## src/rtl/gb_sound_pkg.sv

```systemverilog
// gb_sound_pkg: shared constants, tick masks and tick decode for the sound block
package gb_sound_pkg;
   localparam int LEN_MAX_SQ   = 64;
   localparam int LEN_MAX_WAVE = 256;
   localparam int CH_SQ1   = 0;
   localparam int CH_SQ2   = 1;
   localparam int CH_WAVE  = 2;
   localparam int CH_NOISE = 3;
   localparam logic [2:0] STEP_FIRST = 3'd0;
   localparam logic [2:0] STEP_LAST  = 3'd7;
   localparam logic [7:0] TICK_LEN_MASK   = 8'b0101_0101;
   localparam logic [7:0] TICK_SWEEP_MASK = 8'b0100_0100;
   localparam logic [7:0] TICK_ENV_MASK   = 8'b1000_0000;
   typedef struct packed {
      logic len;
      logic sweep;
      logic env;
   } ticks_t;
   function automatic ticks_t tick_decode(input logic [2:0] s);
      return '{len: TICK_LEN_MASK[s], sweep: TICK_SWEEP_MASK[s], env: TICK_ENV_MASK[s]};
   endfunction
endpackage

```

## src/rtl/length_counter.sv

```systemverilog
// length_counter: per-channel length counter and channel-active flag
module length_counter
   import gb_sound_pkg::*;
#(
   parameter int MAX = LEN_MAX_SQ
) (
   input  logic       clk,
   input  logic       reset_n,
   input  logic       power_on_i,
   input  logic       tick_i,
   input  logic       load_i,
   input  logic       trigger_i,
   input  logic       len_en_i,
   input  logic       dac_on_i,
   input  logic [7:0] data_i,
   output logic       on_o
);
   localparam logic [8:0] MAX_V = 9'(MAX);
   localparam logic [7:0] DMASK = 8'(MAX - 1);
   logic [8:0] cnt_q, cnt_d;
   logic       on_q, on_d, dec;
   // power-off beats load beats trigger beats decrement; dac_on low always kills the flag
   always_comb begin
      dec   = tick_i && len_en_i && cnt_q != '0 && !load_i && !trigger_i;
      cnt_d = !power_on_i ? '0 :
              load_i      ? MAX_V - {1'b0, data_i & DMASK} :
              trigger_i   ? (cnt_q == '0 ? MAX_V : cnt_q) :
              dec         ? cnt_q - 9'd1 : cnt_q;
      on_d  = (!power_on_i || !dac_on_i) ? 1'b0 :
              trigger_i                  ? 1'b1 :
              (dec && cnt_q == 9'd1)     ? 1'b0 : on_q;
   end
   // counter and flag registers
   always_ff @(posedge clk or negedge reset_n) begin
      if (!reset_n) begin
         cnt_q <= '0;
         on_q  <= 1'b0;
      end else begin
         cnt_q <= cnt_d;
         on_q  <= on_d;
      end
   end
   assign on_o = on_q;
endmodule

```

## src/rtl/frame_sequencer.sv

```systemverilog
// frame_sequencer: frame-rate prescaler, 8-step sequencer, tick strobes and length counters
module frame_sequencer
   import gb_sound_pkg::*;
#(
   parameter int PRESCALE = 8192
) (
   input  logic       clk,
   input  logic       reset_n,
   input  logic       power_on,
   input  logic [3:0] trigger,
   input  logic [3:0] length_load,
   input  logic [7:0] length_data,
   input  logic [3:0] length_enable,
   input  logic [3:0] dac_on,
   output logic [2:0] step,
   output logic       tick_length,
   output logic       tick_sweep,
   output logic       tick_envelope,
   output logic [3:0] channel_on
);
   localparam int CW = $clog2(PRESCALE);
   logic [CW-1:0] cnt_q, cnt_d;
   logic [2:0]    step_q, step_d;
   ticks_t        ticks_q, ticks_d;
   logic          wrap;
   // ticks are decoded from the step being entered so they align with its first cycle
   always_comb begin
      wrap    = power_on && cnt_q == CW'(PRESCALE - 1);
      cnt_d   = (!power_on || wrap) ? '0 : cnt_q + 1'b1;
      step_d  = !power_on ? STEP_LAST : wrap ? step_q + 3'd1 : step_q;
      ticks_d = wrap ? tick_decode(step_d) : '0;
   end
   // prescaler, step and tick registers
   always_ff @(posedge clk or negedge reset_n) begin
      if (!reset_n) begin
         cnt_q   <= '0;
         step_q  <= STEP_LAST;
         ticks_q <= '0;
      end else begin
         cnt_q   <= cnt_d;
         step_q  <= step_d;
         ticks_q <= ticks_d;
      end
   end
   assign step          = step_q;
   assign tick_length   = ticks_q.len;
   assign tick_sweep    = ticks_q.sweep;
   assign tick_envelope = ticks_q.env;
   for (genvar g = 0; g < 4; g++) begin : g_len
      length_counter #(
         .MAX(g == CH_WAVE ? LEN_MAX_WAVE : LEN_MAX_SQ)
      ) u_len (
         .clk       (clk),
         .reset_n   (reset_n),
         .power_on_i(power_on),
         .tick_i    (ticks_q.len),
         .load_i    (length_load[g]),
         .trigger_i (trigger[g]),
         .len_en_i  (length_enable[g]),
         .dac_on_i  (dac_on[g]),
         .data_i    (length_data),
         .on_o      (channel_on[g])
      );
   end
endmodule
```

## config.mk

```make
export PLATFORM = asap7
export DESIGN_NAME = frame_sequencer
export DESIGN_NICKNAME = d
export VERILOG_FILES = /design/src/rtl/gb_sound_pkg.sv /design/src/rtl/length_counter.sv /design/src/rtl/frame_sequencer.sv
export SDC_FILE = /design/constraint.sdc
export NUM_CORES = 1
export LEC_CHECK = 0
export CAP_MARGIN = 10
export CORE_AREA = 1.5 1.5 12.9 14.2
export CORNER = TC
export DETAILED_ROUTE_END_ITERATION = 10
export DIE_AREA = 0 0 14.4 15.7
export DONT_BUFFER_PORTS = 1
export GPL_TIMING_DRIVEN = 0
export PLACE_DENSITY = 0.67
export SYNTH_ARGS = -nofsm -noshare
export SYNTH_HDL_FRONTEND = slang
export SYNTH_SLANG_ARGS = --single-unit
```

## constraint.sdc

```tcl
# times in ps, capacitances in fF
create_clock -name clk -period 375 [get_ports clk]
set_input_delay 18.75 -clock clk [delete_from_list [all_inputs] [get_ports clk]]
set_output_delay 18.75 -clock clk [all_outputs]
set_load 1 [all_outputs]
```

==> results of run 1 <==
==> through the flow <==
stage          std cells  utilization  instance area, sq um  setup WS [ps]  power, mW
2_1_floorplan        451            -                  57.8           62.6      0.263
3_3_place_gp         543        0.429                  60.5           49.9      0.274
3_5_place_dp         543        0.429                  60.5           48.8      0.276
4_1_cts              587        0.458                  64.4           48.3      0.431
5_1_grt              591        0.460                  64.7           41.1      0.448
6_report             591        0.460                  64.7           49.4      0.430
==> path summary, 6_finish.rpt <==
| check | from | to | depth (start not counted) |
|---|---|---|---|
| hold reg to reg | g_len[0].u_len.cnt_q[8]$_DFFE_PN0P_ | g_len[0].u_len.cnt_q[8]$_DFFE_PN0P_ | 1 |
| hold / removal | trigger[3] | g_len[3].u_len.cnt_q[6]$_DFFE_PN0P_ | 3 |
| setup reg to reg | cnt_q[0]$_DFF_PN0_ | step[2]$_DFF_PN1_ | 6 |
| max in group asynchronous | reset_n | step[0]$_DFF_PN1_ | 4 |
| setup / recovery | cnt_q[0]$_DFF_PN0_ | step[2]$_DFF_PN1_ | 6 |
| min in group asynchronous | reset_n | g_len[1].u_len.cnt_q[7]$_DFFE_PN0P_ | 4 |
==> cell families (layout without fill, tap and decap cells) <==
| group | after synthesis | in the layout |
|---|---|---|
| DFF | 59 | 59 |
| AOI/OAI and AO/OA | 110 | 110 |
| xor gates and xnor gates | 21 | 21 |
| and+or+nand+nor | 139 | 139 |
| other | 1 | 59 |
| buffers and inverters | 63 | 111 |
==> registers in the layout, indices dropped and copies added, names as in the netlist <==
| name | flops |
|---|---|
| tick_envelope | 1 |
| cnt_q | 13 |
| tick_length | 1 |
| g_len.u_len.cnt_q | 36 |
| tick_sweep | 1 |
| g_len.u_len.on_o | 4 |
| step | 3 |
==> worst register-to-register path: stages, from the launching register on <==
cell and delay, ps:
DFFASRHQNx1 78, OR5x1 66, OR5x1 56, BUFx6f 24
OR4x1 44, XNOR2x1 28, NAND2x2 12
==> per-layer routing <==
layer,GRT usage,routed length (um)
M3,0.122,564
M6,0,0
M4,0.0253,119
M2,0.157,497
M5,0.0194,25
M7,0,0
==> placed cells by master (no fill, tap or decap), types with 10 or more instances in the layout <==
cell type	Yosys	layout
AND2x2	15	15
AND3x1	41	41
AO21x1	23	23
AO22x1	14	14
AO32x1	12	12
AOI21x1	17	17
BUFx2	20	50
DFFASRHQNx1	59	59
INVx1	40	40
NAND2x1	24	24
NOR2x1	10	10
OA21x2	13	13
OAI21x1	15	15
OR3x1	11	11
TIEHIx1	1	59
XOR2x2	11	11
==> what timing repair did <==
action	in CTS	in global routing
hold endpoints to repair	76	3
hold buffers	28	4
setup buffers	0	0
==> cell type report <==
| class | instances | area, sq um |
|---|---|---|
| fillers | 733 | 76.1 |
| tie cells | 59 | 2.58 |
| multi-input cells | 270 | 29.3 |
| clock inverters | 5 | 0.423 |
| plain buffers | 23 | 1.84 |
| clock buffers | 11 | 1.30 |
| inverters | 40 | 1.75 |
| well taps | 92 | 2.68 |
| repair buffers | 32 | 2.54 |
| flip-flops and latches | 59 | 22.4 |
==> where the power goes <==
part           internal [mW]  switching, mW  total [mW]  leakage (nW)
logic                 0.0653         0.0674       0.133          30.6
clock network         0.0692         0.0766       0.146          2.11
registers              0.136         0.0157       0.151          9.08
==> flow_summary.ini, run 1 <==
[sta]
tightest_slew_ps = 134
hold_viol_final = 0
finalSetupViolations = 0
clock-skew-final_ps = 4.10
finalWorstPathRequiredPeriod_ps = 326
hold_slack_ps = 1.47
fmax_ghz = 3.07
fin_setup_tns_ps = 0
fin_crit_sh = 0.868
slew_headroom = 0.582
rsz0062_at_grt = false
drv_slew = 0

[floorplan]
fp.dieH_um = 15.7
start_util = 0.392
fp.dieW_um = 14.4
ios = 37
rows = 46
core-area_sq_um = 141
die_area_sq_um = 226

[critical_path]
arrival_ps = 371
endpoint_kind = flip-flop
cp_cell_sequence = OR5x1 -> OR5x1 -> BUFx6f -> OR4x1 -> XNOR2x1 -> NAND2x2
ff2ff_setup_slack_ps = 49
cp_top_family = simple AND/OR/NAND/NOR gates
cp_slowest_cell = DFFASRHQNx1
critical_path_class = reg -> reg
crit_path_max_fanout = 8
critPathRequiredTime_ps = 421
worstSetupStartpointType = flip-flop
path_common_cell = OR5x1
crit_buf_inv = 1
cpPeakStageDelay_ps = 78

[layout]
final_nets = 521
n_antenna_cell = 0
drive_above_1_share = 0.271
syn2layout_area_growth_pct = 17.2

[clock_tree]
numCtsBuffers = 9
cts_buffer_depth = 2
clkSinkCount = 59
clk_pin_slew_ps = 22
root_buffer = BUFx4
htree_levels = 3
clkLatencyLatePin_ps = 64
cts_tree = built

[drt]
dr.pass1.iters = 4
viasPerCell = 7.04
drt-wirelength-per-cell_um = 2.04
route.detailed.drc = 0
drtIter0Drc = 115
via_count = 4161
ant_nets = 0
wl_um = 1210

[global_routing]
grt_max_degree = 60
grt_pass1_wl_um = 1930
grt-ovfl-total = 0
grt_pass1_vias = 3836
grtUsageTotal = 0.0660

[job]
drv_cap = 0

[outcome]
status = finished clean

[placed_design]
dp_hpwl_um = 822
place_congestion = 0.538
portBuffers = 0

[logic_synthesis]
synth-simple-area-share = 0.235
synth_common_cells = DFFASRHQNx1, AND3x1, INVx1
synth_cell_types = 36
synth_top_area_cell = DFFASRHQNx1
synth_compound_area_frac = 0.233
avgSynthCellArea_sq_um = 0.141
synth_comb_area_leader = simple AND/OR/NAND/NOR gates
synth_top_area_share = 0.405
synth_xor_area_frac = 0.0612
synth_area_sq_um = 55.3
ys_seq_elements = 59
yosysMostFrequentCell = DFFASRHQNx1
synth-main-ff-cell = DFFASRHQNx1
synthAdderAreaFrac = 0
async_reset_ff_frac = 1.00
ys_seq_area_frac = 0.405
netlist_top_cells_area = DFFASRHQNx1, AND3x1, NAND2x1
ys_warn_count = 1
synth_cells = 393

[power_and_ir_drop]
ir_drop_mv = 1.60
p_leak_nw = 41.8
power_density_nw_per_um2 = 6640

[worst_hold_path]
hold_path.class = in -> reg
Power figures use the tool's default switching activity.
==> run 2, diff against run 1 <==
--- a/config.mk
+++ b/config.mk
@@ -5,7 +5,7 @@
 export SDC_FILE = /design/constraint.sdc
 export NUM_CORES = 1
 export LEC_CHECK = 0
-export CAP_MARGIN = 10
+export CAP_MARGIN = 20
 export CORE_AREA = 1.5 1.5 12.9 14.2
 export CORNER = TC
 export DETAILED_ROUTE_END_ITERATION = 10
==> constraint.sdc (replaced) <==
# times in ps, capacitances in fF
create_clock -name clk -period 310 [get_ports clk]
set_input_delay 15.5 -clock clk [delete_from_list [all_inputs] [get_ports clk]]
set_output_delay 15.5 -clock clk [all_outputs]
set_load 1 [all_outputs]
==> run 2 against run 1 <==
Cell count increased by 2.7%. Power increased by 20%. Critical endpoint is now g_len[0].u_len.cnt_q[5]$_DFFE_PN0P_. Die area unchanged. Global-route usage about the same. Sequential cell count unchanged. Combinational power increased by 25%. Cell area increased by 1.7%. Maximum frequency increased by 7.4%. Sequential share of layout area decreased by 0.57 points.
==> flow_summary.ini, run 2 (synthesis gave the netlist of run 1 again) <==
[floorplan]
fp.dieH_um = 15.7
rows = 46
ios = 37
fp.dieW_um = 14.4
core-area_sq_um = 141
start_util = 0.392
die_area_sq_um = 226

[critical_path]
critical_path_class = reg -> reg
cp_top_family = buffers and inverters
cpPeakStageDelay_ps = 58
critPathRequiredTime_ps = 355
crit_buf_inv = 3
worstSetupStartpointType = flip-flop
endpoint_kind = flip-flop
arrival_ps = 349
cp_cell_sequence = BUFx3 -> AND4x1 -> BUFx2 -> AND4x1 -> AO211x2 -> BUFx6f -> NAND2x1 -> OAI22x1
crit_path_max_fanout = 10
path_common_cell = AND4x1
cp_slowest_cell = DFFASRHQNx1

[clock_tree]
cts_tree = built
clkLatencyLatePin_ps = 64
cts_buffer_depth = 2
numCtsBuffers = 9
htree_levels = 3
clkSinkCount = 59
root_buffer = BUFx4
clk_pin_slew_ps = 24

[layout]
n_antenna_cell = 0
fillers = 724
fin_cells = 607
layout_commonest_cell = BUFx2
drive_above_1_share = 0.295
largest_reg_flops = 36
final_nets = 537
syn2layout_area_growth_pct = 19.1
mostFrequentLayoutCells = BUFx2, DFFASRHQNx1, TIEHIx1, AND3x1, INVx1
final_area_sq_um = 65.8
final_core_util = 0.467
regMostFlops = g_len.u_len.cnt_q

[power_and_ir_drop]
power_density_nw_per_um2 = 7810
p_total_mw = 0.514
internal_power_mw = 0.311
ir_drop_mv = 1.79
p_switching_mw = 0.203
pwr-share-comb = 0.323
swShare = 0.395
p_leak_nw = 43.2
clockPowerShare = 0.322
power_frac_seq = 0.355

[sta]
fmax_ghz = 3.30
rsz0062_at_grt = false
fin_setup_tns_ps = 0
fin_crit_sh = 0.978
slew_headroom = 0.670
clock-skew-final_ps = 3.73
finalWorstPathRequiredPeriod_ps = 303
hold_viol_final = 0
finalSetupViolations = 0
drv_slew = 0
tightest_slew_ps = 106

[global_routing]
grt_max_degree = 60
grt_pass1_vias = 3913
grt_pass1_wl_um = 1900
grt-ovfl-total = 0
grtUsageTotal = 0.0657

[drt]
via_count = 4206
dr.pass1.iters = 4
wl_um = 1210
viasPerCell = 6.93
drtIter0Drc = 87
ant_nets = 0
drt-wirelength-per-cell_um = 2.00
route.detailed.drc = 0

[worst_hold_path]
hold_path.class = in -> reg

[placed_design]
dp_cells = 543
portBuffers = 0
place_area_sq_um = 60.5
dp_hpwl_um = 817
place_congestion = 0.545

[outcome]
status = finished clean

[job]
drv_cap = 0
==> run 2: changes by cell type in the layout (fill, tap and decap cells not counted), sizes merged <==
cell | before | now
BUF | 66 | 80
INV | 45 | 47
==> run 2: metrics by stage <==
stage / setup WS [ps] / hold slack, ps
final: 6.81 / 3.09
after floorplan: 2.52 / -11.2
after CTS: 1.61 / 0.0819
after global routing: 0.615 / 1.23
after global placement: -10.7 / -4.08
after detailed placement: -12.8 / -4.18
==> run 2: worst paths after layout <==
kind,start,endpoint,slack (ps),depth (start not counted)
min,trigger[0],g_len[0].u_len.on_o$_DFFE_PN0P_,3,5
min in group asynchronous,reset_n,g_len[1].u_len.cnt_q[8]$_DFFE_PN0P_,7,4
max in group asynchronous,reset_n,step[1]$_DFF_PN1_,234,4
min reg2reg,g_len[1].u_len.cnt_q[8]$_DFFE_PN0P_,g_len[1].u_len.cnt_q[8]$_DFFE_PN0P_,56,1
max,g_len[0].u_len.cnt_q[0]$_DFFE_PN0P_,g_len[0].u_len.cnt_q[5]$_DFFE_PN0P_,7,8
max reg2reg,g_len[0].u_len.cnt_q[0]$_DFFE_PN0P_,g_len[0].u_len.cnt_q[5]$_DFFE_PN0P_,7,8
==> run 2: cell type report <==
cell class	count	area, sq um	area share
inverter	40	1.75	0.0266
timing repair buffer	48	3.78	0.0574
clock inverter	7	0.642	0.00975
buffer	23	1.84	0.0279
tie	59	2.58	0.0392
multi-input combinational	270	29.3	0.445
tap	92	2.68	0.0408
sequential	59	22.4	0.340
clock buffer	9	0.919	0.0140
==> run 2: timing repair <==
item	4_1_cts	5_1_grt
endpoints found under the hold margin	79	2
pin swaps	1	1
hold buffers	41	2
setup endpoints to repair	4	8
setup buffers	2	3
==> run 2: metal layers <==
| layer | share of wire | wire length, um | GRT usage | vias up |
|---|---|---|---|---|
| M1 | - | - | - | 1574 |
| M2 | 0.39 | 475 | 0.151 | 2362 |
| M7 | 0 | 0 | 0 | - |
| M5 | 0.019 | 23 | 0.0203 | 0 |
| M6 | 0 | 0 | 0 | 0 |
| M3 | 0.48 | 579 | 0.127 | 248 |
| M4 | 0.11 | 133 | 0.0227 | 22 |
==> run 2: worst reg2reg max path, stage delays in order (launching register included) <==
cell	delay [ps]
DFFASRHQNx1	58
BUFx3	29
AND4x1	33
BUFx2	30
AND4x1	36
AO211x2	36
BUFx6f	29
NAND2x1	17
OAI22x1	18
==> run 2: power by group through the flow <==
stage          combinational [mW]  clock [mW]  sequential [mW]
6_report                    0.166       0.165            0.182
5_1_grt                     0.174       0.177            0.184
3_5_place_dp                0.146           0            0.187
3_3_place_gp                0.145           0            0.187
4_1_cts                     0.163       0.168            0.182
2_1_floorplan               0.133           0            0.185
==> run 3, diff against run 2 <==
--- a/config.mk
+++ b/config.mk
@@ -13,6 +13,7 @@
 export DONT_BUFFER_PORTS = 1
 export GPL_TIMING_DRIVEN = 0
 export PLACE_DENSITY = 0.67
+export REMOVE_ABC_BUFFERS = 1
 export SYNTH_ARGS = -nofsm -noshare
 export SYNTH_HDL_FRONTEND = slang
 export SYNTH_SLANG_ARGS = --single-unit
==> run 3 against run 2 <==
The flow now finishes with violations (negative hold slack). Critical path depth down 3. Non-clock buffer count grew 13. Register-to-register slack got worse by 4 ps. Die area unchanged. Maximum frequency shrank 1.2%. Routed wire length decreased by 3.1%. Cell area increased by 1.8%. Hold slack got worse by 52 ps. Sequential cell count is the same. Sequential share of layout area down 0.60 points. Global-route usage is 0.11 points lower.
==> flow_summary.ini, run 3 (synthesis gave the netlist of run 1 again) <==
[floorplan]
die_area_sq_um = 226
rows = 46
fp.dieH_um = 15.7
start_util = 0.392
ios = 37
core-area_sq_um = 141
fp.dieW_um = 14.4

[critical_path]
arrival_ps = 351
critical_path_class = reg -> reg
cp_slowest_cell = DFFASRHQNx1
worstSetupStartpointType = flip-flop
crit_buf_inv = 0
cp_top_family = simple AND/OR/NAND/NOR gates
cp_cell_sequence = OR5x1 -> OR5x2 -> OR4x1 -> XNOR2x1 -> NAND2x2
crit_path_max_fanout = 6
critPathRequiredTime_ps = 354
cpPeakStageDelay_ps = 69
endpoint_kind = flip-flop

[clock_tree]
clkLatencyLatePin_ps = 62
numCtsBuffers = 9
htree_levels = 3
cts_tree = built
cts_buffer_depth = 2
root_buffer = BUFx4
clkSinkCount = 59
clk_pin_slew_ps = 20

[drt]
drtIter0Drc = 114
drt-wirelength-per-cell_um = 1.90
via_count = 4192
route.detailed.drc = 0
ant_nets = 0
viasPerCell = 6.77
dr.pass1.iters = 3
m2_length_um = 426
wl_um = 1170
wl_m3_um = 601
m4_length_um = 98

[layout]
layout_commonest_cell = BUFx2
final_area_sq_um = 67.0
n_antenna_cell = 0
fin_cells = 619
regMostFlops = g_len.u_len.cnt_q
multi_input_area_sq_um = 29.3
fillers = 710
ff_latch_area_sq_um = 22.4
mostFrequentLayoutCells = BUFx2, DFFASRHQNx1, TIEHIx1, AND3x1, INVx1
drive_above_1_share = 0.315
syn2layout_area_growth_pct = 21.3
largest_reg_flops = 36
final_nets = 550

[sta]
hold_viol_final = 23
finalSetupViolations = 0
fin_crit_sh = 0.990
clock-skew-final_ps = 4.22
drv_slew = 0
fmax_ghz = 3.26
finalWorstPathRequiredPeriod_ps = 307
tightest_slew_ps = 129
hold_slack_ps = -48.9
slew_headroom = 0.598

[placed_design]
dp_cells = 520
dp_hpwl_um = 767
place_area_sq_um = 58.6
portBuffers = 0
place_congestion = 0.540

[power_and_ir_drop]
p_leak_nw = 46.1
p_total_mw = 0.521
ir_drop_mv = 1.67
power_density_nw_per_um2 = 7770

[global_routing]
grtUsageTotal = 0.0646
grt_pass1_wl_um = 1900
grt_pass1_vias = 3938
grt-ovfl-total = 0
grt_max_degree = 60

[job]
drv_cap = 0

[outcome]
violations = negative hold slack
status = complete, but fails checks

[worst_hold_path]
hold_path.class = in -> reg
==> run 3: changes by cell type in the layout (fill, tap and decap cells not counted), sizes merged <==
cell / change
BUF: +18
INV: -6
==> run 3: where the power goes <==
group          leakage (nW)  total [mW]  internal, mW  switching (mW)
registers              9.08       0.184         0.164          0.0198
clock network          2.07       0.174        0.0943          0.0800
logic                  34.9       0.162        0.0846          0.0777
==> run 3: final timing paths <==
check	to	start	slack, ps	cells after the start
worst min register to register	g_len[0].u_len.cnt_q[8]$_DFFE_PN0P_	g_len[0].u_len.cnt_q[8]$_DFFE_PN0P_	54	1
worst min-delay path	step[1]$_DFF_PN1_	power_on	-49	1
min in group asynchronous	g_len[1].u_len.on_o$_DFFE_PN0P_	reset_n	4	4
worst max register to register	step[2]$_DFF_PN1_	cnt_q[3]$_DFF_PN0_	3	5
worst max-delay path	step[2]$_DFF_PN1_	cnt_q[3]$_DFF_PN0_	3	5
max in group asynchronous	step[2]$_DFF_PN1_	reset_n	231	4
==> run 3: area by class of cell <==
cell class | count | share of cell area
Clock buffer | 14 | 0.0242
Clock inverter | 1 | 0.00109
Inverter | 40 | 0.0261
Multi-Input combinational cell | 270 | 0.437
Sequential cell | 59 | 0.334
Tap cell | 92 | 0.0400
Tie cell | 59 | 0.0385
Timing Repair Buffer | 84 | 0.0990
==> run 3: metrics by stage <==
step | hold WS (ps) | TNS [ps] | utilization | setup slack (ps)
floorplan | -11.2 | -15.4 | - | -5.45
global placement | -4.32 | -111 | 0.416 | -24.5
detailed placement | -4.34 | -127 | 0.416 | -26.9
CTS | -51.3 | 0 | 0.470 | 0.412
global route | -54.8 | -1.47 | 0.476 | -1.25
finish | -48.9 | 0 | 0.476 | 3.09
==> run 3: timing repair <==
action	4_1_cts	5_1_grt
setup endpoints to repair	9	11
pin swaps	3	1
setup buffers	9	8
hold buffers	65	2
endpoints found under the hold margin	117	34
==> run 3: layer usage <==
| layer | vias up | global-route usage | share of wire |
|---|---|---|---|
| M4 | 31 | 0.0203 | 0.083 |
| M3 | 220 | 0.135 | 0.51 |
| M2 | 2341 | 0.133 | 0.36 |
| M5 | 0 | 0.0255 | 0.041 |
| M1 | 1600 | - | - |
| M7 | - | 0 | 0 |
| M6 | 0 | 0 | 0 |
